File: src/rtl/simple_responder.sv
// simple_responder: target-side handshake BFM with programmable ack wait and a FWFT FIFO read port
module simple_responder #(
    parameter int DATA_WIDTH = 8,
    parameter int DEPTH      = 4,
    parameter int DLY_W      = 4
) (
    input  logic                         clk,
    input  logic                         rst,
    input  logic                         req_i,
    input  logic [DATA_WIDTH-1:0]        data_i,
    output logic                         ack_o,
    input  logic [DLY_W-1:0]             delay_i,
    output logic                         rd_valid_o,
    output logic [DATA_WIDTH-1:0]        rd_data_o,
    input  logic                         rd_ready_i,
    output logic [$clog2(DEPTH):0]       count_o,
    output logic [31:0]                  xfer_count_o,
    output logic                         err_o
);
    localparam int AW = $clog2(DEPTH);
    localparam int CW = AW + 1;
    typedef enum logic [1:0] {IDLE, WAIT, ACK} state_t;
    state_t                state;
    logic [DLY_W-1:0]      cnt;
    logic [DATA_WIDTH-1:0] cap;
    logic [DATA_WIDTH-1:0] mem [DEPTH];
    logic [AW-1:0]         wr_ptr, rd_ptr;
    logic                  push, pop, full;
    logic [CW-1:0]         count_nx;
    assign push       = req_i && ack_o;
    assign pop        = rd_valid_o && rd_ready_i;
    assign full       = count_o == CW'(DEPTH);
    assign count_nx   = count_o + CW'(push) - CW'(pop);
    assign rd_valid_o = count_o != '0;
    assign rd_data_o  = mem[rd_ptr];
    always_ff @(posedge clk)
        if (push) mem[wr_ptr] <= data_i;
    always_ff @(posedge clk or posedge rst) begin
        if (rst) begin
            state        <= IDLE;
            ack_o        <= 1'b0;
            cnt          <= '0;
            cap          <= '0;
            err_o        <= 1'b0;
            count_o      <= '0;
            xfer_count_o <= '0;
            wr_ptr       <= '0;
            rd_ptr       <= '0;
        end else begin
            count_o <= count_nx;
            if (push) begin
                wr_ptr       <= wr_ptr + 1'b1;
                xfer_count_o <= xfer_count_o + 32'd1;
            end
            if (pop) rd_ptr <= rd_ptr + 1'b1;
            case (state)
                IDLE: if (req_i) begin
                    cap <= data_i;
                    if (delay_i == '0 && !full) begin
                        state <= ACK;
                        ack_o <= 1'b1;
                    end else begin
                        state <= WAIT;
                        cnt   <= delay_i == '0 ? '0 : delay_i - 1'b1;
                    end
                end
                WAIT: if (!req_i) begin
                    state <= IDLE;
                    err_o <= 1'b1;
                end else begin
                    if (data_i != cap) err_o <= 1'b1;
                    if (cnt != '0) cnt <= cnt - 1'b1;
                    else if (!full) begin
                        state <= ACK;
                        ack_o <= 1'b1;
                    end
                end
                ACK: if (!req_i || delay_i != '0 || count_nx >= CW'(DEPTH)) begin
                    state <= IDLE;
                    ack_o <= 1'b0;
                end else cap <= data_i;  // streaming: the next word becomes the reference
                default: begin
                    state <= IDLE;
                    ack_o <= 1'b0;
                end
            endcase
        end
    end
endmodule

File: config.mk
export PLATFORM = asap7
export DESIGN_NAME = simple_responder
export DESIGN_NICKNAME = d
export VERILOG_FILES = /design/src/rtl/simple_responder.sv
export SDC_FILE = /design/constraint.sdc
export NUM_CORES = 1
export LEC_CHECK = 0
export ABC_AREA = 1
export BUFFER_PORTS_ARGS = -buffer_cell BUFx2_ASAP7_75t_R
export CORE_AREA = 1.5 1.5 14.3 14.5
export CORNER = BC
export CTS_CLUSTER_SIZE = 28
export DETAILED_ROUTE_END_ITERATION = 8
export DIE_AREA = 0 0 15.8 16
export GPL_ROUTABILITY_DRIVEN = 0
export PLACE_DENSITY_LB_ADDON = 0.15
export SLEW_MARGIN = 20
export SYNTH_ARGS = -nofsm -noshare
export SYNTH_HDL_FRONTEND = slang
export SYNTH_SLANG_ARGS = --single-unit
File: constraint.sdc
# times in ps, capacitances in fF
create_clock -name clk -period 270 [get_ports clk]
set_input_delay 0 -clock clk [delete_from_list [all_inputs] [get_ports clk]]
set_output_delay 0 -clock clk [all_outputs]
set_load 1 [all_outputs]
==> metrics.md, run 1 <==
| Metric | Value |
|---|---|
| Worst clock skew | around 3.4 ps |
| Die Area | around 250 um^2 |
| Hold_ws | 1.34 ps |
| WL M2 | 543 um |
| Global-route wire length before repair | 2120 um |
| # clock sinks | 87 |
| Final-report max-slew violation count | 0 |
| Yosys cell types | 33 |
| Total GRT Usage | approximately 6.5% |
| H-tree depth | 3 |
| Clk root buf | BUFx4 |
| Crit-path max FO | 6 |
| Setup crit end kind | register |
| Reg2reg path depth | 13 |
| Grt total ovfl | 0 |
| Cell Pwr Density | 29600 nW/um^2 |
| Synthesis warning total | 1 |
| Post-Synthesis Cells | 484 |
| Rows | 47 |
| Pleak | 44.4 nW |
| WL/cell | ~1.7 um |
| Setup TNS | -113 ps |
| WHS Endpoint | xfer_count_o[30]$_DFFE_PP0P_ |
| Arr. time, crit path | 320 ps |
| Clock share of power | between 10% and 20% |
| Clock buffer count from CTS | 9 |
| Share of cells above drive strength 1 | roughly a third |
| Setup violators final | 10 |
| Yosys reg bits | between 80 and 90 |
| RSZ-0062 raised after global routing | yes |
| FF-to-FF Start | count_o[2]$_DFF_PP0_ |
| Fin crit share | 106% |
| Comb pwr share | 49.7% |
| R2r endpoint | cap[0]$_DFFE_PP0P_ |
| Vias in the first global route | 4319 |
| Core Region | 162 um^2 |
| I/O Buffers | about 60 |
| Worst path required time | 305 ps |
| Post-route setup slack | -15.4 ps |
| Post-Route Utilization | 50.6% |
| Tot Pwr | 2.42 mW |
| Post-Syn Area | 67.3 um^2 |
| Ant. Diodes | 0 |
| WL M4 | roughly 75 um |
| Clk buf depth | 2 |
| Sequential share of power | ~39% |
| Outcome | complete, but fails checks |
| Sequential-to-total area share from yosys stat | 44.8% |
| Die Ht | around 16 um |
| 1st-iter DRT viols | 91 |
| Sw Share | 37.1% |
| Routed WL | 1290 um |
| Worst Hold Class | in2reg |
| I/O pin total | 62 |
| Avg Inst Size Synth | between 0.1 and 0.15 um^2 |
| Worst-skew pair later-pin latency | 48 ps |
| Max frequency | 3500 MHz |
| Placed Cells | between 600 and 700 |
| Worst Tran Pin Value | 134 ps |
| Die W | roughly 16 um |
| Via count | approximately 4500 |
| Slew margin rel. | roughly 58% |
| Non-filler instance count after layout | 751 |
| Hold Violations, Final | 0 |
| Clk slew on worst S/H paths | around 19 ps |
| Post-DRT Antenna Nets | 0 |
| Layout area overhead | 21.5% |
| Final net count | roughly 670 |
| Crit path launch type | register |
| Register area | 30.2 um^2 |
| Setup Crit Path Kind | reg2reg |
| Peak VDD IR | 5.18 mV |
| # fillers | between 900 and 1000 |
| Internal power | 1.52 mW |
| Max cap viols | 0 |
| CTS tree | built |
| Initial Utilization | 41.6% |
| Hold Crit Start | req_i |
| # DRC | 0 |
| Routed wl M3 | between 600 and 700 um |
| Failing checks | setup timing |
| Min cycle time layout | 285 ps |
| HPWL Detailed | 903 um |
| Total net switching power | 0.897 mW |
| Worst hold path depth | 5 |
| Multi-input gate area | 33.3 um^2 |
| Drt pass-1 iters | 4 |
| Setup slack, reg-to-reg | -15 ps |
| Largest net degree at the start of global routing | 56 |
| Vias per cell | 5.96 |
[cells in the mapped netlist]
| cell | instances | share of area [%] |
|---|---|---|
| AND2x2 | 13 | 1.7 |
| AND3x1 | 12 | 1.6 |
| AND3x2 | 1 | 0.15 |
| AND4x1 | 1 | 0.15 |
| AO21x1 | 76 | 9.9 |
| AO22x1 | 1 | 0.19 |
| AOI21x1 | 15 | 2.6 |
| AOI22x1 | 2 | 0.43 |
| BUFx2 | 10 | 1.1 |
| BUFx3 | 3 | 0.39 |
| BUFx6f | 2 | 0.43 |
| DFFASRHQNx1 | 55 | 31 |
| DFFHQNx1 | 32 | 14 |
| FAx1 | 1 | 0.30 |
| INVx1 | 53 | 3.4 |
| INVx2 | 3 | 0.26 |
| INVx3 | 1 | 0.11 |
| INVx4 | 1 | 0.13 |
| NAND2x1 | 49 | 6.4 |
| NAND3x1 | 3 | 0.71 |
| NAND3x2 | 1 | 0.43 |
| NOR2x1 | 82 | 11 |
| NOR2x2 | 6 | 1.3 |
| NOR3x1 | 2 | 0.48 |
| OA21x2 | 5 | 0.76 |
| OAI21x1 | 11 | 1.9 |
| OAI22x1 | 1 | 0.22 |
| OR2x2 | 2 | 0.26 |
| OR3x2 | 1 | 0.15 |
| TIEHIx1 | 1 | 0.065 |
| XNOR2x2 | 2 | 0.48 |
| XOR2x1 | 1 | 0.26 |
| XOR2x2 | 35 | 8.3 |
[critical path, cell delays in order, from the launching register on]
cell and delay (ps):
DFFASRHQNx1 46, INVx1 11, OR3x2 28, NAND2x2 10
XOR2x2 26, NOR2x1 10, FAx1 18, XOR2x2 30
XOR2x2 28, INVx4 6, AOI22x1 16, BUFx6f 19
NOR2x1 12, AOI21x1 10
[logic make-up after synthesis]
group                      after synthesis  share of synthesized area, %
adders and majority gates                1                         0.303
and+or+nand+nor                        173                          23.9
xor gates and xnor gates                38                          9.07
DFF                                     87                          44.8
AOI/OAI and AO/OA                      111                          16.0
other                                    1                        0.0650
buffers and inverters                   73                          5.85
[how the worst max path moves through the flow]
stage	start	to	slack, ps	cells after the start
finish	count_o[2]$_DFF_PP0_	cap[0]$_DFFE_PP0P_	-15	13
global route	count_o[2]$_DFF_PP0_	cap[1]$_DFFE_PP0P_	-23	13
CTS	count_o[2]$_DFF_PP0_	cap[1]$_DFFE_PP0P_	-14	13
detailed placement	count_o[2]$_DFF_PP0_	cap[1]$_DFFE_PP0P_	-17	13
global placement	count_o[2]$_DFF_PP0_	cap[4]$_DFFE_PP0P_	-12	13
floorplan	count_o[1]$_DFF_PP0_	cap[2]$_DFFE_PP0P_	-42	13
[cell type report]
class / instances / area share, %
tie cells: 55 / 2.94
flip-flops and latches: 87 / 36.9
inverters: 58 / 3.24
well taps: 94 / 3.35
clock buffers: 12 / 1.53
repair buffers: 118 / 11.0
multi-input cells: 323 / 40.7
clock inverters: 4 / 0.357
[stage by stage]
stage	worst slack [ps]	area, um^2
5_1_grt	-23.0	81.8
6_report	-15.4	81.8
3_3_place_gp	-11.7	77.0
2_1_floorplan	-42.3	69.7
4_1_cts	-13.9	81.6
3_5_place_dp	-16.9	77.0
[state kept, by name (all words and copies together), names as in the netlist]
| name | flops |
|---|---|
| ack_o | 1 |
| cap | 8 |
| cnt | 4 |
| count_o | 3 |
| err_o | 1 |
| mem | 32 |
| rd_ptr | 2 |
| state | 2 |
| wr_ptr | 2 |
| xfer_count_o | 32 |
[power groups by stage]
stage / clock [mW] / sequential [mW] / combinational [mW]
after detailed placement: 0 / 0.952 / 1.16
after global placement: 0 / 0.949 / 1.15
after global routing: 0.303 / 0.947 / 1.26
after floorplan: 0 / 0.938 / 0.940
after CTS: 0.289 / 0.935 / 1.20
final: 0.282 / 0.934 / 1.20
[what timing repair did]
action                     4_1_cts  5_1_grt
hold endpoints to repair       106        0
setup buffers                    5        1
cloned                           1        0
hold buffers                    35        0
pin swaps                        5        6
setup endpoints to repair       11       11
resized for setup                1        1
[placed cells by master (no fill, tap or decap), types with 3 or more instances in the layout]
cell and instances:
OA21x2 5, INVx1 53, NAND3x1 3, NOR2x1 81, AND2x2 13, NAND2x1 48, INVx3 5, NOR2x2 7
BUFx2 96, AND3x1 12, TIEHIx1 55, OAI21x1 11, AOI21x1 15, DFFASRHQNx1 55, DFFHQNx1 32, INVx2 3
BUFx3 21, XOR2x2 36, BUFx4 10, AO21x1 76
[per-layer routing]
| layer | vias to the layer above | track usage (%) | part of all wire (%) |
|---|---|---|---|
| M7 | - | 0 | 0 |
| M6 | 0 | 0 | 0 |
| M2 | 2462 | 15.2 | 42 |
| M3 | 168 | 12.6 | 49 |
| M5 | 0 | 2.13 | 2.8 |
| M4 | 49 | 1.66 | 5.8 |
| M1 | 1796 | - | - |
(Power assumes the default switching activity.)
==> run 2, diff against run 1 <==
--- a/config.mk
+++ b/config.mk
@@ -7,11 +7,11 @@
 export LEC_CHECK = 0
 export ABC_AREA = 1
 export BUFFER_PORTS_ARGS = -buffer_cell BUFx2_ASAP7_75t_R
-export CORE_AREA = 1.5 1.5 14.3 14.5
+export CORE_AREA = 1 1 13.8 14
 export CORNER = BC
 export CTS_CLUSTER_SIZE = 28
 export DETAILED_ROUTE_END_ITERATION = 8
-export DIE_AREA = 0 0 15.8 16
+export DIE_AREA = 0 0 14.8 15
 export GPL_ROUTABILITY_DRIVEN = 0
 export PLACE_DENSITY_LB_ADDON = 0.15
 export SLEW_MARGIN = 20
==> run 2 against run 1 <==
  * The flow still finishes with violations (setup timing)
  * Worst hold slack better by 0.27 ps
  * Cell count is 0.13% higher
  * Register-to-register slack about the same
  * Setup slack worse by 1.1 ps
  * Count of clock-buffer cells in the layout is 1 lower
  * Final area up 0.50%
  * Core utilization grew 0.25 points
  * Total power is 1.1% higher
  * First-iteration DRC count is 18% lower
  * Global-route usage increased by 0.55 points
  * Critical path type unchanged
==> metrics.md, run 2 (synthesized netlist as in run 1, its figures left out) <==
| Metric | Value |
|---|---|
| Slew margin rel. | 57.8% |
| Setup violators final | 11 |
| Worst-skew pair later-pin latency | 49 ps |
| Register area | 30.2 um^2 |
| WL/cell | 1.61 um |
| Most frequent cells in the layout | 99 x BUFx2, 78 x NOR2x1, 76 x AO21x1 |
| Most common cell after layout, fill and taps aside | BUFx2 |
| Dpl ws | -19.9 ps |
| Worst Tran Pin Value | 135 ps |
| Crit-path slowest cell | DFFASRHQNx1 |
| Die W | 14.8 um |
| Worst clock skew | around 3.6 ps |
| Tot Pwr | 2.44 mW |
| Clock buffer count from CTS | 9 |
| Via count | 4468 |
| Final net count | 670 |
| Fin crit share | 106% |
| Cell Pwr Density | 29700 nW/um^2 |
| Arr. time, crit path | 321 ps |
| Vias per cell | 5.94 |
| Sequential share of power | a little under two fifths |
| Crit-path max FO | 5 |
| Worst hold path depth | 5 |
| Layout area overhead | 22.1% |
| Crit-path cells | INVx2, OR3x2, NAND2x2, XOR2x2, NOR2x1, FAx1, XOR2x2, XOR2x2, INVx4, AOI22x1, BUFx3, NOR2x1, AOI21x1 |
| # DRC | 0 |
| 1st-iter DRT viols | 75 |
| Most frequent cell on the critical path | XOR2x2 |
| CTS tree | built |
| Worst Hold Class | in2reg |
| Outcome | complete, but fails checks |
| Share of cells above drive strength 1 | 32.4% |
| # clock sinks | 87 |
| Die Ht | 15 um |
| Largest net degree at the start of global routing | 37 |
| Max frequency | about 3500 MHz |
| Final-report max-slew violation count | 0 |
| Crit path launch type | register |
| Total net switching power | 0.908 mW |
| Global-route wire length before repair | 1990 um |
| Core Region | 162 um^2 |
| Peak VDD IR | ~6.2 mV |
| Worst path required time | 304 ps |
| Internal power | 1.53 mW |
| Total GRT Usage | between 7 and 8% |
| Clock share of power | 11.6% |
| HPWL Detailed | 868 um |
| RSZ-0062 raised after global routing | yes |
| Min cycle time layout | 287 ps |
| Post-DRT Antenna Nets | 0 |
| # fillers | 861 |
| I/O Buffers | 61 |
| Reg2reg path depth | 13 |
| H-tree depth | 3 |
| Hold Violations, Final | 0 |
| Sw Share | 37.2% |
| Rows | 47 |
| Clk root buf | BUFx4 |
| Ant. Diodes | 0 |
| Critical Path Max Stage Delay | 49 ps |
| Post-route setup slack | -16.5 ps |
| Vias in the first global route | 4147 |
| Pleak | 44.7 nW |
| Setup Crit Path Kind | reg2reg |
| Routed WL | 1210 um |
| Initial Utilization | 41.6% |
| Clk buf depth | 2 |
| Setup crit end kind | register |
| I/O pin total | 62 |
| Max cap viols | 0 |
| Multi-input gate area | roughly 33 um^2 |
| Grt total ovfl | 0 |
| Drt pass-1 iters | 4 |
| Clk slew on worst S/H paths | 21 ps |
| Regs by FF count | mem x32, xfer_count_o x32, cap x8 |
| Die Area | 222 um^2 |
| Failing checks | setup timing |
| Comb pwr share | 50.2% |
## run 2: changes by cell type in the layout (fill, tap and decap cells not counted)
| cell | previous run | this run |
|---|---|---|
| NOR2x1 | 81 | 78 |
| BUFx3 | 21 | 16 |
| BUFx2 | 96 | 99 |
| NOR2x2 | 7 | 10 |
| INVx4 | 1 | 3 |
| INVx5 | 0 | 2 |
| INVx3 | 5 | 1 |
| INVx1 | 53 | 52 |
| BUFx6f | 1 | 3 |
| INVx2 | 3 | 5 |
## run 2: worst paths after layout
path,startpoint,end,slack [ps]
setup / recovery,count_o[2]$_DFF_PP0_,cap[1]$_DFFE_PP0P_,-17
hold / removal,delay_i[3],cnt[2]$_DFFE_PP0P_,2
setup reg to reg,count_o[2]$_DFF_PP0_,cap[1]$_DFFE_PP0P_,-17
hold reg to reg,err_o$_DFFE_PP0P_,err_o$_DFFE_PP0P_,38
max in group asynchronous,rst,xfer_count_o[8]$_DFFE_PP0P_,189
min in group asynchronous,rst,count_o[0]$_DFF_PP0_,5
## run 2: worst max-delay path: cells and delay by family (launching register included)
family / cells / cell delay (ps)
and+or+nand+nor: 4 / 58
buffers and inverters: 3 / 37
adders and majority gates: 1 / 19
xor gates and xnor gates: 3 / 83
DFF: 1 / 49
AOI/OAI and AO/OA: 2 / 23
## run 2: metal layers
layer	vias up	global-route usage, %	routed length [um]
M5	0	2.73	44
M4	47	1.83	82
M7	-	0	0
M2	2455	16.7	515
M1	1798	-	-
M3	168	13.3	571
M6	0	0	0
## run 2: power groups by stage
stage               registers, mW  logic, mW  clock network, mW
floorplan                   0.938      0.940                  0
global placement            0.948       1.14                  0
detailed placement          0.951       1.15                  0
CTS                         0.935       1.20              0.291
global route                0.948       1.29              0.304
finish                      0.934       1.23              0.284
## run 2: what timing repair did
action                     in CTS  in global routing
setup endpoints to repair       8                 11
hold endpoints to repair       70                  0
gates resized for setup         2                  6
hold buffers                   38                  0
setup buffers                   4                  2
pin swaps                      10                 12
## run 2: area by class of cell
cell class / instances / area share, %
tie cells: 55 / 2.93
clock inverters: 5 / 0.532
multi-input cells: 323 / 40.7
clock buffers: 11 / 1.38
well taps: 94 / 3.34
inverters: 58 / 3.25
flip-flops and latches: 87 / 36.7
repair buffers: 119 / 11.2
## run 2: metrics by stage
step	cell area [um^2]	setup TNS [ps]	utilization, %	hold slack, ps	cells
floorplan	69.7	-266	-	0.00807	538
global placement	77.0	-97.4	47.6	20.7	692
detailed placement	77.0	-143	47.6	21.5	692
CTS	81.8	-194	50.6	0.239	750
global route	82.2	-258	50.8	0.325	752
finish	82.2	-161	50.8	1.61	752
==> run 3, diff against run 2 <==
==> constraint.sdc (replaced) <==
# times in ps, capacitances in fF
create_clock -name clk -period 340 [get_ports clk]
set_input_delay 0 -clock clk [delete_from_list [all_inputs] [get_ports clk]]
set_output_delay 0 -clock clk [all_outputs]
set_load 1 [all_outputs]
==> run 3 against run 2 <==
  * The flow now finishes without violations
  * Critical path depth rose by 1
  * Fmax fell by 12%
  * Core utilization fell by 0.35 points
  * Count of clock-buffer cells in the layout rose by 1
  * Non-clock buffer count fell by 10
  * Clock power rose by 14%
  * Total power fell by 20%
==> metrics.md, run 3 (synthesized netlist as in run 1, its figures left out) <==
| Metric | Value |
|---|---|
| I/O Buffers | 61 |
| Clk buf depth | 2 |
| Register area | around 30 um^2 |
| # fillers | between 900 and 1000 |
| Dpl ws | 26.8 ps |
| Drt pass-1 iters | 3 |
| Non-filler instance count after layout | around 740 |
| Most frequent cells in the layout | 106 x BUFx2, 82 x NOR2x1, 76 x AO21x1 |
| Postcts setup bufs | 0 |
| WL/cell | between 1.5 and 2 um |
| Regs by FF count | mem x32, xfer_count_o x32, cap x8 |
| WL M2 | 532 um |
| WL M4 | between 90 and 100 um |
| Clk root buf | BUFx4 |
| I/O pin total | 62 |
| Multi-input gate area | 33.2 um^2 |
| Routed WL | 1240 um |
| Most common cell after layout, fill and taps aside | BUFx2 |
| Initial Utilization | 41.6% |
| Worst path required time | 375 ps |
| Setup crit end kind | register |
| 1st-iter DRT viols | around 110 |
| Via count | between 4000 and 5000 |
| Crit path launch type | register |
| Pleak | 44.3 nW |
| Outcome | completed |
| Cell Pwr Density | approximately 24000 nW/um^2 |
| Vias per cell | about 6.0 |
| Placed Cells | approximately 680 |
| Rows | 47 |
| Peak VDD IR | 4.77 mV |
| Global-route wire length before repair | 2010 um |
| Core Region | 162 um^2 |
| Layout area overhead | 21.2% |
| Setup TNS | 0 ps |
| Worst-skew pair later-pin latency | slightly below 50 ps |
| HPWL Detailed | between 800 and 900 um |
| Routed wl M3 | 558 um |
| Clock buffer count from CTS | 9 |
| Tot Pwr | 1.96 mW |
| Final net count | 660 |
| Largest net degree at the start of global routing | 56 |
| Worst Hold Class | in2reg |
| H-tree depth | 3 |
| Fin crit share | 95.4% |
| Post-Route Utilization | 50.5% |
| Max frequency | 3080 MHz |
| # clock sinks | 87 |
| Setup Crit Path Kind | reg2reg |
| Min cycle time layout | 324 ps |
| Total GRT Usage | under 10% |
| Die Area | 222 um^2 |
| Share of cells above drive strength 1 | 30.1% |
| Die W | 14.8 um |
| Final Instance Area | 81.6 um^2 |
| Ant. Diodes | 0 |
| Hold Violations, Final | 0 |
| Final-report max-slew violation count | 0 |
| Post-DRT Antenna Nets | 0 |
| Worst clock skew | 3.64 ps |
| Clk slew on worst S/H paths | 21 ps |
| Vias in the first global route | between 4000 and 5000 |
| Crit-path max FO | 16 |
| # DRC | 0 |
| RSZ-0062 raised after global routing | no |
| Arr. time, crit path | ~360 ps |
| Post-route setup slack | 15.6 ps |
| Max cap viols | 0 |
| Slew margin rel. | 56.0% |
| Hold_ws | 2.28 ps |
| Setup violators final | 0 |
| Grt total ovfl | 0 |
| Die Ht | 15 um |
| CTS tree | built |
| Placed standard-cell area | 75.9 um^2 |
| Worst Tran Pin Value | 141 ps |
run 3: cell type report:
cell class | instances | share of cell area, %
inverter | 58 | 3.25
clock buffer | 12 | 2.73
clock inverter | 3 | 0.268
multi-input combinational | 323 | 40.6
timing repair buffer | 109 | 9.82
tie | 55 | 2.95
sequential | 87 | 37.0
tap | 94 | 3.36
run 3: metal layers:
metal	vias up	GRT usage (%)	part of all wire (%)
M3	168	12.9	45
M4	41	2.52	7.4
M6	0	0	0
M1	1777	-	-
M5	0	3.17	4.2
M2	2462	16.8	43
M7	-	0	0
run 3: critical path, stage by stage (launching register included):
cell         delay, ps
DFFASRHQNx1         53
INVx1               12
OR3x2               27
NAND2x1             17
XOR2x2              31
NOR2x1              10
FAx1                24
XOR2x1              20
XOR2x2              30
INVx4                7
AOI22x1             11
BUFx4f              28
NOR2x1              11
BUFx2               16
AOI21x1              8
run 3: what timing repair did:
action / 4_1_cts / 5_1_grt
gates resized for setup: 0 / 1
setup endpoints to repair: 0 / 3
hold endpoints to repair: 107 / 0
hold buffers: 45 / 0
run 3: where the power goes:
part	leakage, nW	switching [mW]	internal (mW)
registers	11.4	0.151	0.613
clock network	2.20	0.140	0.185
logic	30.8	0.413	0.457
total	44.3	0.703	1.25
run 3: worst paths after layout:
| check | end | startpoint | cells after the start | slack [ps] |
|---|---|---|---|---|
| min in group asynchronous | count_o[1]$_DFF_PP0_ | rst | 5 | 8 |
| worst max-delay path | cap[4]$_DFFE_PP0P_ | count_o[0]$_DFF_PP0_ | 14 | 16 |
| worst max register to register | cap[4]$_DFFE_PP0P_ | count_o[0]$_DFF_PP0_ | 14 | 16 |
| worst min register to register | err_o$_DFFE_PP0P_ | err_o$_DFFE_PP0P_ | 1 | 37 |
| max in group asynchronous | xfer_count_o[29]$_DFFE_PP0P_ | rst | 5 | 294 |
| worst min-delay path | xfer_count_o[30]$_DFFE_PP0P_ | req_i | 5 | 2 |
